## src/rtl/fetch_stage_pkg.sv

```systemverilog
// fetch_stage_pkg: shared types and constants for the instruction-fetch stage.
//   u32_t        : 32-bit machine word
//   id_params_t  : fetch -> decode payload {ia_plus_4, ir}
//   FETCH_FIFO_DEPTH, RESET_VECTOR_DEFAULT, word_align()
package fetch_stage_pkg;

    typedef logic [31:0] u32_t;

    typedef struct packed {
        u32_t ia_plus_4;
        u32_t ir;
    } id_params_t;

    localparam int   FETCH_FIFO_DEPTH     = 2;
    localparam u32_t RESET_VECTOR_DEFAULT = 32'h0000_0000;

    function automatic u32_t word_align(input u32_t a);
        return a & 32'hFFFF_FFFC;
    endfunction

endpackage

```

## src/rtl/fetch_stage_if.sv

```systemverilog
// fetch_stage_if: instruction-memory request/grant/response bus.
//   imem_req_o/imem_addr_o : fetch -> memory read request
//   imem_gnt_i             : memory accepts the request this cycle
//   imem_rvalid_i/rdata_i  : in-order read response
// master = fetch stage, slave = instruction memory.
interface fetch_stage_if;
    import fetch_stage_pkg::*;

    logic imem_req_o;
    u32_t imem_addr_o;
    logic imem_gnt_i;
    logic imem_rvalid_i;
    u32_t imem_rdata_i;

    modport master (
        output imem_req_o, imem_addr_o,
        input  imem_gnt_i, imem_rvalid_i, imem_rdata_i
    );

    modport slave (
        input  imem_req_o, imem_addr_o,
        output imem_gnt_i, imem_rvalid_i, imem_rdata_i
    );
endinterface

```

## src/rtl/fetch_stage_fifo.sv

```systemverilog
// fetch_fifo: 2-entry synchronous FIFO of id_params_t.
//   push/din  : write an entry (ignored when full unless popping too)
//   pop/dout  : head entry, read straight from storage (registered)
//   flush     : empty the FIFO, has priority over push/pop
//   full/empty/count : occupancy
module fetch_fifo
    import fetch_stage_pkg::*;
(
    input  logic       clk,
    input  logic       rst_n,
    input  logic       flush,
    input  logic       push,
    input  id_params_t din,
    input  logic       pop,
    output id_params_t dout,
    output logic       full,
    output logic       empty,
    output logic [1:0] count
);
    id_params_t mem_q [FETCH_FIFO_DEPTH];
    logic       rd_ptr_q;
    logic       wr_ptr_q;
    logic [1:0] count_q;
    logic       do_push;
    logic       do_pop;

    assign full  = (count_q == 2'd2);
    assign empty = (count_q == 2'd0);
    assign count = count_q;
    assign dout  = mem_q[rd_ptr_q];

    assign do_pop  = pop && !empty;
    // When full, the slot being written is the one being popped this cycle.
    assign do_push = push && (!full || do_pop);

    always_ff @(posedge clk or negedge rst_n) begin
        if (!rst_n) begin
            for (int i = 0; i < FETCH_FIFO_DEPTH; i++) mem_q[i] <= '0;
            rd_ptr_q <= 1'b0;
            wr_ptr_q <= 1'b0;
            count_q  <= 2'd0;
        end else if (flush) begin
            rd_ptr_q <= 1'b0;
            wr_ptr_q <= 1'b0;
            count_q  <= 2'd0;
        end else begin
            if (do_push) begin
                mem_q[wr_ptr_q] <= din;
                wr_ptr_q        <= ~wr_ptr_q;
            end
            if (do_pop) rd_ptr_q <= ~rd_ptr_q;
            count_q <= count_q + {1'b0, do_push} - {1'b0, do_pop};
        end
    end

    a_no_overflow: assert property (@(posedge clk) disable iff (!rst_n)
        !(push && !flush && full && !pop));

endmodule

```

## src/rtl/fetch_stage.sv

```systemverilog
// fetch_stage: instruction fetch, upstream of decode.
//   clk, rst_n          : clock, async active-low reset
//   imem (master)       : instruction-memory request/grant/response bus
//   redirect_i/addr_i   : flush and restart fetch at a new PC
//   id_valid_o/params_o : {pc+4, instruction} to decode, id_ready_i accepts
// Build option: FETCH_DUAL_OUTSTANDING_EN allows two reads in flight;
// without it one read is in flight and the address queue is one register.
module fetch_stage
    import fetch_stage_pkg::*;
#(
    parameter u32_t RESET_VECTOR = RESET_VECTOR_DEFAULT
)(
    input  logic                 clk,
    input  logic                 rst_n,
    fetch_stage_if.master        imem,
    input  logic                 redirect_i,
    input  u32_t                 redirect_addr_i,
    output logic                 id_valid_o,
    output id_params_t           id_params_o,
    input  logic                 id_ready_i
);
`ifdef FETCH_DUAL_OUTSTANDING_EN
    localparam logic [1:0] MAX_OUT = 2'd2;
`else
    localparam logic [1:0] MAX_OUT = 2'd1;
`endif

    u32_t       pc_q;
    logic [1:0] out_cnt_q;
    logic [1:0] squash_cnt_q;
    logic       active_q;
    logic [1:0] out_cnt_next;
    logic [1:0] fifo_count;
    logic       fifo_full;
    logic       fifo_empty;
    logic       grant;
    logic       rsp_pop;
    logic       rsp_keep;
    u32_t       aq_head;
    id_params_t fifo_din;

    // Credit counts squashed reads and buffered words alike, so the FIFO can
    // never be overrun. active_q keeps the request low while in reset without
    // a combinational path from rst_n.
    assign imem.imem_req_o  = active_q && (out_cnt_q < MAX_OUT) &&
                              (({1'b0, out_cnt_q} + {1'b0, fifo_count}) < 3'd2);
    assign imem.imem_addr_o = pc_q;

    assign grant        = imem.imem_req_o && imem.imem_gnt_i;
    assign rsp_pop      = imem.imem_rvalid_i && (out_cnt_q != 2'd0);
    assign rsp_keep     = rsp_pop && (squash_cnt_q == 2'd0) && !redirect_i;
    assign out_cnt_next = out_cnt_q + {1'b0, grant} - {1'b0, rsp_pop};
    assign fifo_din     = '{ia_plus_4: aq_head + 32'd4, ir: imem.imem_rdata_i};
    assign id_valid_o   = !fifo_empty;

    always_ff @(posedge clk or negedge rst_n) begin
        if (!rst_n) begin
            pc_q         <= word_align(RESET_VECTOR);
            out_cnt_q    <= 2'd0;
            squash_cnt_q <= 2'd0;
            active_q     <= 1'b0;
        end else begin
            active_q  <= 1'b1;
            out_cnt_q <= out_cnt_next;
            if (redirect_i) begin
                pc_q         <= word_align(redirect_addr_i);
                squash_cnt_q <= out_cnt_next;
            end else begin
                if (grant) pc_q <= pc_q + 32'd4;
                if (rsp_pop && squash_cnt_q != 2'd0) squash_cnt_q <= squash_cnt_q - 2'd1;
            end
        end
    end

    // Addresses of granted reads, in request order; squashed reads still pass
    // through so the head always matches the next response.
`ifdef FETCH_DUAL_OUTSTANDING_EN
    u32_t aq_q [2];

    always_ff @(posedge clk or negedge rst_n) begin
        if (!rst_n) begin
            aq_q[0] <= '0;
            aq_q[1] <= '0;
        end else begin
            if (rsp_pop) aq_q[0] <= aq_q[1];
            if (grant) begin
                if (out_cnt_q == 2'd0 || (out_cnt_q == 2'd1 && rsp_pop)) aq_q[0] <= pc_q;
                else aq_q[1] <= pc_q;
            end
        end
    end

    assign aq_head = aq_q[0];
`else
    u32_t aq_q;

    always_ff @(posedge clk or negedge rst_n) begin
        if (!rst_n) aq_q <= '0;
        else if (grant) aq_q <= pc_q;
    end

    assign aq_head = aq_q;
`endif

    fetch_fifo u_fifo (
        .clk   (clk),
        .rst_n (rst_n),
        .flush (redirect_i),
        .push  (rsp_keep),
        .din   (fifo_din),
        .pop   (id_valid_o && id_ready_i),
        .dout  (id_params_o),
        .full  (fifo_full),
        .empty (fifo_empty),
        .count (fifo_count)
    );

    a_no_req_when_full: assert property (@(posedge clk) disable iff (!rst_n)
        fifo_full |-> !imem.imem_req_o);

endmodule

```

## src/flat_wrapper.sv

```systemverilog
// flat-port wrapper written by rule: the top's interface ports become plain ports
module fetch_stage_flat import fetch_stage_pkg::*;
#(
    parameter u32_t RESET_VECTOR = RESET_VECTOR_DEFAULT
)
  (clk, rst_n, redirect_i, redirect_addr_i, id_valid_o, id_params_o, id_ready_i, imem_imem_req_o, imem_imem_addr_o, imem_imem_gnt_i, imem_imem_rvalid_i, imem_imem_rdata_i);
  fetch_stage_if imem_i ();
  input  logic clk;
  input  logic rst_n;
  input  logic redirect_i;
  input  u32_t redirect_addr_i;
  output logic id_valid_o;
  output id_params_t id_params_o;
  input  logic id_ready_i;
  output wire logic [$bits(imem_i.imem_req_o)-1:0] imem_imem_req_o;
  output wire logic [$bits(imem_i.imem_addr_o)-1:0] imem_imem_addr_o;
  input wire logic [$bits(imem_i.imem_gnt_i)-1:0] imem_imem_gnt_i;
  input wire logic [$bits(imem_i.imem_rvalid_i)-1:0] imem_imem_rvalid_i;
  input wire logic [$bits(imem_i.imem_rdata_i)-1:0] imem_imem_rdata_i;
  assign imem_imem_req_o = imem_i.imem_req_o;
  assign imem_imem_addr_o = imem_i.imem_addr_o;
  assign imem_i.imem_gnt_i = imem_imem_gnt_i;
  assign imem_i.imem_rvalid_i = imem_imem_rvalid_i;
  assign imem_i.imem_rdata_i = imem_imem_rdata_i;
  fetch_stage #(.RESET_VECTOR(RESET_VECTOR)) u_core (.clk(clk), .rst_n(rst_n), .imem(imem_i), .redirect_i(redirect_i), .redirect_addr_i(redirect_addr_i), .id_valid_o(id_valid_o), .id_params_o(id_params_o), .id_ready_i(id_ready_i));
endmodule
```

## config.mk

```make
export PLATFORM = ihp-sg13g2
export DESIGN_NAME = fetch_stage_flat
export DESIGN_NICKNAME = d
export VERILOG_FILES = /design/src/rtl/fetch_stage_pkg.sv /design/src/rtl/fetch_stage_if.sv /design/src/rtl/fetch_stage_fifo.sv /design/src/rtl/fetch_stage.sv /design/src/flat_wrapper.sv
export SDC_FILE = /design/constraint.sdc
export NUM_CORES = 1
export LEC_CHECK = 0
export BUFFER_PORTS_ARGS = -buffer_cell sg13g2_buf_2
export CAP_MARGIN = 30
export CORE_MARGIN = 17
export CORE_UTILIZATION = 25
export CTS_BUF_LIST = sg13g2_buf_4
export CTS_CLUSTER_SIZE = 6
export DETAILED_ROUTE_END_ITERATION = 10
export HOLD_SLACK_MARGIN = 0.15
export PLACE_DENSITY_LB_ADDON = 0.3
export SYNTH_ARGS = -nofsm -noshare
export SYNTH_HDL_FRONTEND = slang
export SYNTH_SLANG_ARGS = --single-unit
export TNS_END_PERCENT = 10
```

## constraint.sdc

```tcl
create_clock -name clk -period 4.5 [get_ports clk]
set_clock_uncertainty 0.2 [all_clocks]
set_input_delay 0.225 -clock clk [delete_from_list [all_inputs] [get_ports clk]]
set_output_delay 0.225 -clock clk [all_outputs]
set_load 0.02 [all_outputs]
```

==> results of run 1 <==
[layer usage]
layer / vias to the layer above / share of wire, % / routed length [um] / GRT usage [%]
Metal2: 3521 / 55 / 21400 / 14.4
Metal4: 0 / 1.9 / 754 / 0.0592
Metal3: 85 / 43 / 16900 / 9.34
Metal1: 4036 / - / - / -
Metal5: - / 0 / 0 / 0
[where the power goes]
| part | total [mW] | internal, mW | switching, mW |
|---|---|---|---|
| clock network | 0.825 | 0.400 | 0.422 |
| registers | 2.95 | 2.79 | 0.154 |
| logic | 1.30 | 0.782 | 0.515 |
| total | 5.07 | 3.97 | 1.09 |
[synth_stat cells]
master | count | area share (%)
sg13g2_nand2b_1 | 4 | 0.21
sg13g2_nand2_1 | 125 | 5.4
sg13g2_a22oi_1 | 1 | 0.064
sg13g2_nor2_1 | 15 | 0.64
sg13g2_xor2_1 | 24 | 2.1
sg13g2_or4_1 | 2 | 0.17
sg13g2_and4_1 | 4 | 0.34
sg13g2_nor3_1 | 9 | 0.48
sg13g2_nand4_1 | 13 | 0.84
sg13g2_dfrbpq_1 | 193 | 56
sg13g2_and2_1 | 4 | 0.21
sg13g2_tiehi | 1 | 0.043
sg13g2_buf_2 | 8 | 0.43
sg13g2_xnor2_1 | 36 | 3.1
sg13g2_inv_1 | 13 | 0.42
sg13g2_buf_1 | 38 | 1.6
sg13g2_tielo | 1 | 0.043
sg13g2_nor4_1 | 24 | 1.5
sg13g2_nand3_1 | 21 | 1.1
sg13g2_nor4_2 | 3 | 0.39
sg13g2_buf_8 | 8 | 1.1
sg13g2_a21oi_1 | 6 | 0.32
sg13g2_nand3b_1 | 1 | 0.075
sg13g2_nor2b_1 | 7 | 0.37
sg13g2_mux2_1 | 150 | 16
sg13g2_and3_1 | 6 | 0.45
sg13g2_o21ai_1 | 98 | 5.2
sg13g2_mux2_2 | 1 | 0.12
sg13g2_or2_1 | 2 | 0.11
sg13g2_nor3_2 | 2 | 0.19
sg13g2_buf_4 | 12 | 1.0
[flip-flops by register name, indices dropped and copies added, names as in the netlist, 2 cells and up]
name,count
u_core.u_fifo.mem_q,124
u_core.aq_head,30
u_core.imem.imem_addr_o,30
u_core.out_cnt_q,2
u_core.squash_cnt_q,2
u_core.u_fifo.count,2
[cell usage in the layout (no fill, tap or decap), drive strengths merged]
cell / instances
nand2b: 4
nand3b: 1
nor2b: 7
buf: 303
a21oi: 6
xor2: 24
nor4: 27
nor3: 11
o21ai: 98
tielo: 4
nand2: 125
and3: 6
xnor2: 36
inv: 14
nor2: 15
or2: 2
and2: 4
nand4: 13
nand3: 21
dlygate4sd3: 264
and4: 4
or4: 2
dfrbpq: 193
a22oi: 1
mux2: 151
tiehi: 1
[area by class of cell]
cell class              instances  area (um^2)  share of cell area, %
flip-flops and latches        193         9450                   40.4
multi-input cells             558         6690                   28.6
repair buffers                518         6450                   27.5
clock buffers                  49          711                   3.04
inverters                      13         70.8                  0.302
tie cells                       5         36.3                  0.155
clock inverters                 1         5.44                 0.0233
[stage by stage]
step | cells | utilization, % | hold slack [ns] | cell area, um^2 | setup slack [ns]
after floorplan | 835 | - | 0.0623 | 17000 | 3.01
final | 1337 | 35.1 | 0.143 | 23400 | 1.83
after CTS | 1288 | 33.9 | 0.0937 | 22600 | 1.77
after detailed placement | 1023 | 27.5 | 0.0760 | 18400 | 2.02
after global routing | 1337 | 35.1 | 0.163 | 23400 | 1.61
after global placement | 1023 | 27.5 | 0.0722 | 18400 | 2.03
[path summary, 6_finish.rpt]
check | end | slack, ns | cells after the start
worst max-delay path | u_core.u_fifo.mem_q[30] | 1.83 | 9
worst min-delay path | u_core.aq_head[7] | 0.14 | 1
worst max register to register | u_core.u_fifo.mem_q[30] | 1.83 | 9
worst min register to register | u_core.aq_head[7] | 0.14 | 1
max in group asynchronous | u_core.u_fifo.mem_q[112] | 2.26 | 8
min in group asynchronous | u_core.u_fifo.mem_q[78] | 0.57 | 3
[cells by family (layout without fill, tap and decap cells)]
kind of cell              Yosys count  in the layout  synth area share, %
DFF                               193            193                 55.8
AOI/OAI and AO/OA                 105            105                 5.63
buffers and inverters              79            581                 4.62
and+or+nand+nor                   242            242                 12.5
xor gates and xnor gates           60             60                 5.14
other                               2              5               0.0857
muxes                             151            151                 16.2
[timing repair]
action | 4_1_cts | 5_1_grt
hold buffers | 215 | 49
endpoints found under the setup margin | 0 | 0
hold endpoints to repair | 184 | 50
resized for setup | 0 | 0
==> metrics, run 1 <==
number of top-level pins 168; first-pass iteration count of the detailed router 4; Routability Congestion between 0.4 and 0.5; tap cells 0; worst relative slew slack 79.1%; count of antenna-violating nets left after detailed routing 0; CP Capture Type register; fillers 4265; drt initial violations 330; Final Hold Vio Count 0; total number of H-tree levels 5; register bit total from synthesis just under 200; slowest CP cell sg13g2_dlygate4sd3_1; Site Rows around 70; vias in the first global route between 8000 and 9000; pins over their fanout limit 1; crit path launch type register; standby leakage power about 2900 nW; Top Family by Delay on Critical Path buffers and inverters; minimum clock period after layout about 2.7 ns; launch instance of the worst min-delay path u_core.aq_head[7]; number of buffers created by CTS 49; pin count of the biggest net entering global routing 17; # Post-CTS Setup Buffers 0; Layout Area Growth over Synthesis 38.2%; Clock transition at path regs 0.05 ns; proportion of layout cells with a drive suffix above 1 about 16%; antenna violations before repair 0; peak supply drop 0.00369 V; Synth warnings 1; setup repair after global routing missed its margin false; crit path from u_core.out_cnt_q[1]; critical-path cell list o21ai_1 > nor4_2 > and3_1 > buf_1 > buf_1 > buf_1 > buf_1 > mux2_1 > dlygate4sd3_1; clock tree sinks between 150 and 200; cell at the root of the clock tree sg13g2_buf_4; Clock Tree Buf Depth 3; remaining global-route overflow 0; worst-path fanout max 8; Starting Density about a quarter; start-to-end type of the worst setup path reg -> reg; Max Clock Freq between 0.3 and 0.4 GHz; data required time of the critical path between 4 and 5 ns; Vias 7642; actual transition at the worst max-transition pin approximately 0.52 ns; Period Utilization, post-route between 50% and 60%; first-pass GRT wire length about 58000 um; netlist area before placement 16900 um^2; aggregate negative setup slack 0 ns; gr usage total under 10%; mean instance size in the synthesized netlist 20.4 um^2; average routed wire per standard cell 29.2 um; sequential fraction of the synthesis area between 50 and 60%; IO Port Bufs roughly 160; final max-slew violation count 0; total power consumption of the routed design roughly 5 mW; result of the run complete, but fails checks; Setup violations, final 0; worst min-delay path category reg -> reg; diode insertion count for antenna repair 0; cell count after synthesis 832; nets@finish 1408; number of different library cells in the post-synthesis netlist 31; CP dominant cell by count sg13g2_buf_1; residual DRC count 0; detailed-placement wirelength estimate around 28000 um; placeable core region ~67000 um^2; chip width around 300 um; failing checks fanout limit; CTS tree built; later-pin clock latency in the skew report about 0.41 ns; critical path data arrival time between 2 and 3 ns; total power density per cell area ~220 nW/um^2; largest incremental delay on the critical path 0.39 ns; count of max-cap constraint violations 0; Die H 294 um; final WL a little under 40000 um; Worst Path Buf+Inv 5; die footprint ~87000 um^2; Vias per Instance 5.72; RR Startpoint u_core.out_cnt_q[1]
(Power assumes the default switching activity.)
==> run 2, diff against run 1 <==
--- a/config.mk
+++ b/config.mk
@@ -5,6 +5,7 @@
 export SDC_FILE = /design/constraint.sdc
 export NUM_CORES = 1
 export LEC_CHECK = 0
+export ABC_AREA = 1
 export BUFFER_PORTS_ARGS = -buffer_cell sg13g2_buf_2
 export CAP_MARGIN = 30
 export CORE_MARGIN = 17
==> constraint.sdc (replaced) <==
create_clock -name clk -period 2.15 [get_ports clk]
set_clock_uncertainty 0.2 [all_clocks]
set_input_delay 0.1075 -clock clk [delete_from_list [all_inputs] [get_ports clk]]
set_output_delay 0.1075 -clock clk [all_outputs]
set_load 0.02 [all_outputs]
==> metrics, run 2 <==
number of top-level pins roughly 170; actual transition at the worst max-transition pin around 0.26 ns; aggregate negative setup slack -1.67 ns; mean instance size in the synthesized netlist around 17 um^2; first-pass iteration count of the detailed router 4; count of antenna-violating nets left after detailed routing 0; Biggest register u_core.u_fifo.mem_q; commonest cells after routing, fill and taps aside sg13g2_dlygate4sd3_1, sg13g2_dfrbpq_1, sg13g2_buf_2; worst setup margin -0.177 ns; Clock Tree Buf Depth 3; later-pin clock latency in the skew report 0.39 ns; crit path launch type register; total number of H-tree levels 5; placeable core region around 65000 um^2; critical path data arrival time around 2.4 ns; Routability Congestion ~0.52; setup slack, reg-to-reg -0.18 ns; fillers between 4000 and 5000; start-to-end type of the worst setup path reg -> reg; chip width just under 300 um; die footprint approximately 85000 um^2; Vias around 8400; count of max-cap constraint violations 0; final max-slew violation count 0; nets@finish ~1700; Period Utilization, post-route 108%; pins over their fanout limit 1; gr usage total 6.04%; result of the run complete, but fails checks; standby leakage power 2700 nW; netlist area before placement ~17000 um^2; data required time of the critical path between 2 and 2.5 ns; final core utilization a little under two fifths; Max Clock Freq around 0.43 GHz; most repeated cell in the gate-level netlist after synthesis sg13g2_dfrbpq_1; antenna violations before repair 0; Die H slightly below 300 um; tap cells 0; number of buffers created by CTS just under 50; worst min-delay path category reg -> reg; average routed wire per standard cell roughly 25 um; Most used DFF post-synth sg13g2_dfrbpq_1; Layout Area Growth over Synthesis 48.0%; minimum clock period after layout ~2.3 ns; biggest area consumer among synthesized cells sg13g2_dfrbpq_1; clock tree sinks 193; main area contributors after synthesis sg13g2_dfrbpq_1, sg13g2_mux2_1, sg13g2_a21oi_1, sg13g2_nor2_1, sg13g2_nand2_1; cell at the root of the clock tree sg13g2_buf_4; register bit total from synthesis slightly below 200; Site Rows 67; Final Hold Vio Count 0; sequential fraction of the synthesis area approximately 57%; CP Capture Type register; Cells after DPL between 1000 and 1500; final standard cell count with taps included and fillers excluded roughly 1600; Synth warnings 1; Setup violations, final 16; remaining global-route overflow 0; detailed-placement wirelength estimate about 28000 um; residual DRC count 0; drt initial violations approximately 270; Starting Density roughly a quarter; failing checks fanout limit, setup timing; Vias per Instance about 5.3; total power consumption of the routed design approximately 14 mW; most frequent standard cell in the layout excluding fill and tap cells sg13g2_dlygate4sd3_1; IO Port Bufs around 160; vias in the first global route roughly 9200; peak supply drop about 0.007 V; worst-path fanout max 4; pin count of the biggest net entering global routing 17; final WL about 39000 um; first-pass GRT wire length 60600 um; proportion of netlist area held by the largest area contributor between 50% and 60%; number of flip-flops under the largest register name between 100 and 150; cell count after synthesis between 900 and 1000; number of different library cells in the post-synthesis netlist 29; setup repair after global routing missed its margin true; list of most frequent post-synthesis cells sg13g2_dfrbpq_1, sg13g2_nor2_1, sg13g2_a21oi_1; Clock transition at path regs approximately 0.05 ns; total power density per cell area 578 nW/um^2; diode insertion count for antenna repair 0; proportion of layout cells with a drive suffix above 1 roughly 17%; CTS tree built; worst relative slew slack about 90%
## run 2: cell types whose count changed after synthesis, sizes merged, moves of 5 or more
cell,delta
nand2,-17
xor2,-19
xnor2,-7
inv,+85
nor2,+111
o21ai,-30
a22oi,+26
buf,-6
a21oi,+108
mux2,-85
nor4,-25
and3,-5
## run 2: stage by stage
step	worst slack (ns)	hold WS [ns]	area, um^2
detailed placement	-0.187	0.0851	18900
global placement	-0.135	0.0811	18900
global route	-0.406	0.151	24400
CTS	-0.170	0.110	23900
floorplan	-0.410	0.00451	16500
finish	-0.177	0.113	24400
## run 2: cell families (layout without fill, tap and decap cells)
group	Yosys count	count (layout)	synth area share, %
AO/OA/AOI/OAI	210	210	11.9
XOR/XNOR	34	34	2.99
buffers and inverters	158	775	6.11
flip-flops	193	193	57.3
multiplexers	66	66	7.25
other	2	5	0.0879
AND/OR/NAND/NOR	298	298	14.4
## run 2: what timing repair did
item                       4_1_cts  5_1_grt
setup endpoints to repair       21       43
hold endpoints to repair       242       29
setup buffers                    6        3
hold buffers                   259       29
pin swaps                        4        3
resized for setup                8       15
## run 2: critical path, cell delays in order (launching register included)
cell             delay (ns)
sg13g2_dfrbpq_1        0.19
sg13g2_nand3_1         0.12
sg13g2_nor3_2          0.11
sg13g2_nand4_1         0.19
sg13g2_nor3_2          0.12
sg13g2_nand4_1         0.16
sg13g2_nor3_2          0.13
sg13g2_nand4_1         0.17
sg13g2_nor3_2          0.11
sg13g2_nand4_1         0.11
sg13g2_buf_2           0.11
sg13g2_nor3_2          0.15
sg13g2_nand3_1         0.19
sg13g2_nand2_2         0.06
sg13g2_nand3_1         0.07
sg13g2_nand2_1         0.04
## run 2: worst paths after layout
| path | from | to | cells after the start |
|---|---|---|---|
| setup / recovery | u_core.aq_head[2] | u_core.u_fifo.mem_q[126] | 15 |
| hold / removal | u_core.u_fifo.mem_q[66] | u_core.u_fifo.mem_q[66] | 2 |
| setup reg to reg | u_core.aq_head[2] | u_core.u_fifo.mem_q[126] | 15 |
| hold reg to reg | u_core.u_fifo.mem_q[66] | u_core.u_fifo.mem_q[66] | 2 |
| max in group asynchronous | rst_n | u_core.u_fifo.mem_q[90] | 5 |
| min in group asynchronous | rst_n | u_core.aq_head[19] | 3 |
## run 2: power by group
part           internal, mW  total (mW)  switching, mW
Sequential             6.83        7.31          0.473
Combinational          2.88        5.10           2.22
Clock                 0.840        1.71          0.872
## run 2: final cells by class
type,instances,area [um^2],share of cell area (%)
sequential,193,9460,38.7
timing repair buffer,625,7580,31.0
multi-input combinational,608,6090,24.9
clock buffer,49,711,2.91
inverter,98,537,2.20
tie,5,36.3,0.149
clock inverter,3,16.3,0.0668
## run 2: routing by layer
metal   track usage, %  vias to the layer above  wire [um]
Metal1               -                     4568          -
Metal2            13.9                     3766      20200
Metal3            10.6                       38      18500
Metal4               0                        0        254
Metal5               0                        -          0
==> run 3, diff against run 2 <==
--- a/config.mk
+++ b/config.mk
@@ -8,13 +8,12 @@
 export ABC_AREA = 1
 export BUFFER_PORTS_ARGS = -buffer_cell sg13g2_buf_2
 export CAP_MARGIN = 30
-export CORE_MARGIN = 17
 export CORE_UTILIZATION = 25
 export CTS_BUF_LIST = sg13g2_buf_4
-export CTS_CLUSTER_SIZE = 6
 export DETAILED_ROUTE_END_ITERATION = 10
 export HOLD_SLACK_MARGIN = 0.15
 export PLACE_DENSITY_LB_ADDON = 0.3
+export SKIP_CTS_REPAIR_TIMING = 1
 export SYNTH_ARGS = -nofsm -noshare
 export SYNTH_HDL_FRONTEND = slang
 export SYNTH_SLANG_ARGS = --single-unit
==> metrics, run 3 (synthesized netlist as in run 2, its figures left out) <==
remaining global-route overflow 0; worst relative slew slack approximately 90%; CTS tree built; data required time of the critical path between 2 and 2.5 ns; actual transition at the worst max-transition pin roughly 0.26 ns; gr usage total about 5.4%; total number of H-tree levels 5; Layout Area Growth over Synthesis 42.8%; final max-slew violation count 0; final standard cell count with taps included and fillers excluded 1533; vias in the first global route 8043; Biggest register u_core.u_fifo.mem_q; Metal3 demand-to-capacity share in global routing roughly 10%; wl on Metal2 approximately 20000 um; placeable core region around 65000 um^2; Metal4 Wirelength 154 um; count of max-cap constraint violations 0; worst min-delay path category reg -> reg; chip width around 290 um; Metal2 usage approximately an eighth; Vias per Instance 5.40; fillers just over 4000; Die H between 200 and 300 um; critical path data arrival time roughly 2.4 ns; Setup violations, final 13; minimum clock period after layout ~2.3 ns; peak supply drop approximately 0.0072 V; Cells after DPL around 1200; proportion of layout cells with a drive suffix above 1 16.1%; Metal4 routing resource usage after global routing 0%; failing checks fanout limit, setup timing; result of the run complete, but fails checks; Final Hold Vio Count 0; IO Port Bufs 161; drt initial violations between 300 and 400; later-pin clock latency in the skew report 0.40 ns; pins over their fanout limit 1; area occupied by multi-input gates about 6000 um^2; final core utilization between 30% and 40%; detailed-placement wirelength estimate between 20000 and 30000 um; residual DRC count 0; count of antenna-violating nets left after detailed routing 0; Clock transition at path regs around 0.050 ns; CP Capture Type register; Routability Congestion roughly 0.51; worst hold margin around 0.11 ns; clock tree sinks 193; number of flip-flops under the largest register name 124; tap cells 0; number of top-level pins between 150 and 200; dpl ws -0.174 ns; Starting Density ~25%; nets@finish 1601; total power density per cell area approximately 600 nW/um^2; total power consumption of the routed design between 10 and 15 mW; Clock Tree Buf Depth 3; final WL ~39000 um; cell at the root of the clock tree sg13g2_buf_4; diode insertion count for antenna repair 0; crit path launch type register; Period Utilization, post-route 108%; antenna violations before repair 0; combined flip-flop and latch cell area around 9500 um^2; worst setup margin -0.162 ns; first-pass iteration count of the detailed router 4; Max Clock Freq ~0.43 GHz; pin count of the biggest net entering global routing 17; standby leakage power between 2000 and 3000 nW; first-pass GRT wire length around 54000 um; start-to-end type of the worst setup path reg -> reg; commonest cells after routing, fill and taps aside sg13g2_dlygate4sd3_1, sg13g2_dfrbpq_1, sg13g2_buf_2; Site Rows 67; grt peak-use layer Metal2; wire length on Metal3 between 15000 and 20000 um; setup repair after global routing missed its margin true; number of buffers created by CTS slightly below 50; average routed wire per standard cell approximately 25 um; most frequent standard cell in the layout excluding fill and tap cells sg13g2_dlygate4sd3_1; worst-path fanout max 4; Vias just over 8000; die footprint 85200 um^2
## run 3: cell types whose count changed in the layout (fill, tap and decap cells not counted), sizes merged
cell	previous run	this run
buf	386	383
dlygate4sd3	288	242
inv	101	102
## run 3: cell type report
class,instances,area share [%]
Sequential cell,193,40.1
Timing Repair Buffer,576,28.6
Multi-Input combinational cell,608,25.7
Clock buffer,49,3.02
Inverter,98,2.28
Tie cell,5,0.154
Clock inverter,4,0.0924
## run 3: critical path, cell delays in order (launching register included)
cell	delay, ns
sg13g2_dfrbpq_1	0.18
sg13g2_nand3_1	0.12
sg13g2_nor3_2	0.10
sg13g2_nand4_1	0.17
sg13g2_nor3_2	0.12
sg13g2_nand4_1	0.15
sg13g2_nor3_2	0.13
sg13g2_nand4_1	0.19
sg13g2_nor3_2	0.11
sg13g2_nand4_1	0.11
sg13g2_buf_2	0.11
sg13g2_nor3_2	0.13
sg13g2_buf_1	0.12
sg13g2_nand4_1	0.12
sg13g2_nand3_1	0.07
sg13g2_nand2_1	0.05
## run 3: per-stage QoR
step                      TNS (ns)  cell area, um^2
after detailed placement     -1.79            18800
after CTS                    -2.07            19500
final                        -1.24            23600
after floorplan              -7.37            16500
after global placement       -1.17            18800
after global routing         -5.40            23600
## run 3: worst paths after layout
path | depth (start not counted) | start | end | slack (ns)
setup reg to reg | 15 | u_core.aq_head[2] | u_core.u_fifo.mem_q[126] | -0.16
hold / removal | 2 | u_core.u_fifo.mem_q[44] | u_core.u_fifo.mem_q[44] | 0.11
hold reg to reg | 2 | u_core.u_fifo.mem_q[44] | u_core.u_fifo.mem_q[44] | 0.11
setup / recovery | 15 | u_core.aq_head[2] | u_core.u_fifo.mem_q[126] | -0.16
min in group asynchronous | 3 | rst_n | u_core.u_fifo.mem_q[90] | 0.25
max in group asynchronous | 5 | rst_n | u_core.u_fifo.wr_ptr_q | 0.95
## run 3: report_power, final
group	switching, mW	internal [mW]
Combinational	2.18	2.57
Sequential	0.480	6.83
Clock	0.894	0.842
## run 3: metal layers
metal / up-vias / share of wire, %
Metal1: 4464 / -
Metal2: 3759 / 52
Metal3: 47 / 48
Metal4: 2 / 0.40
Metal5: - / 0.0077
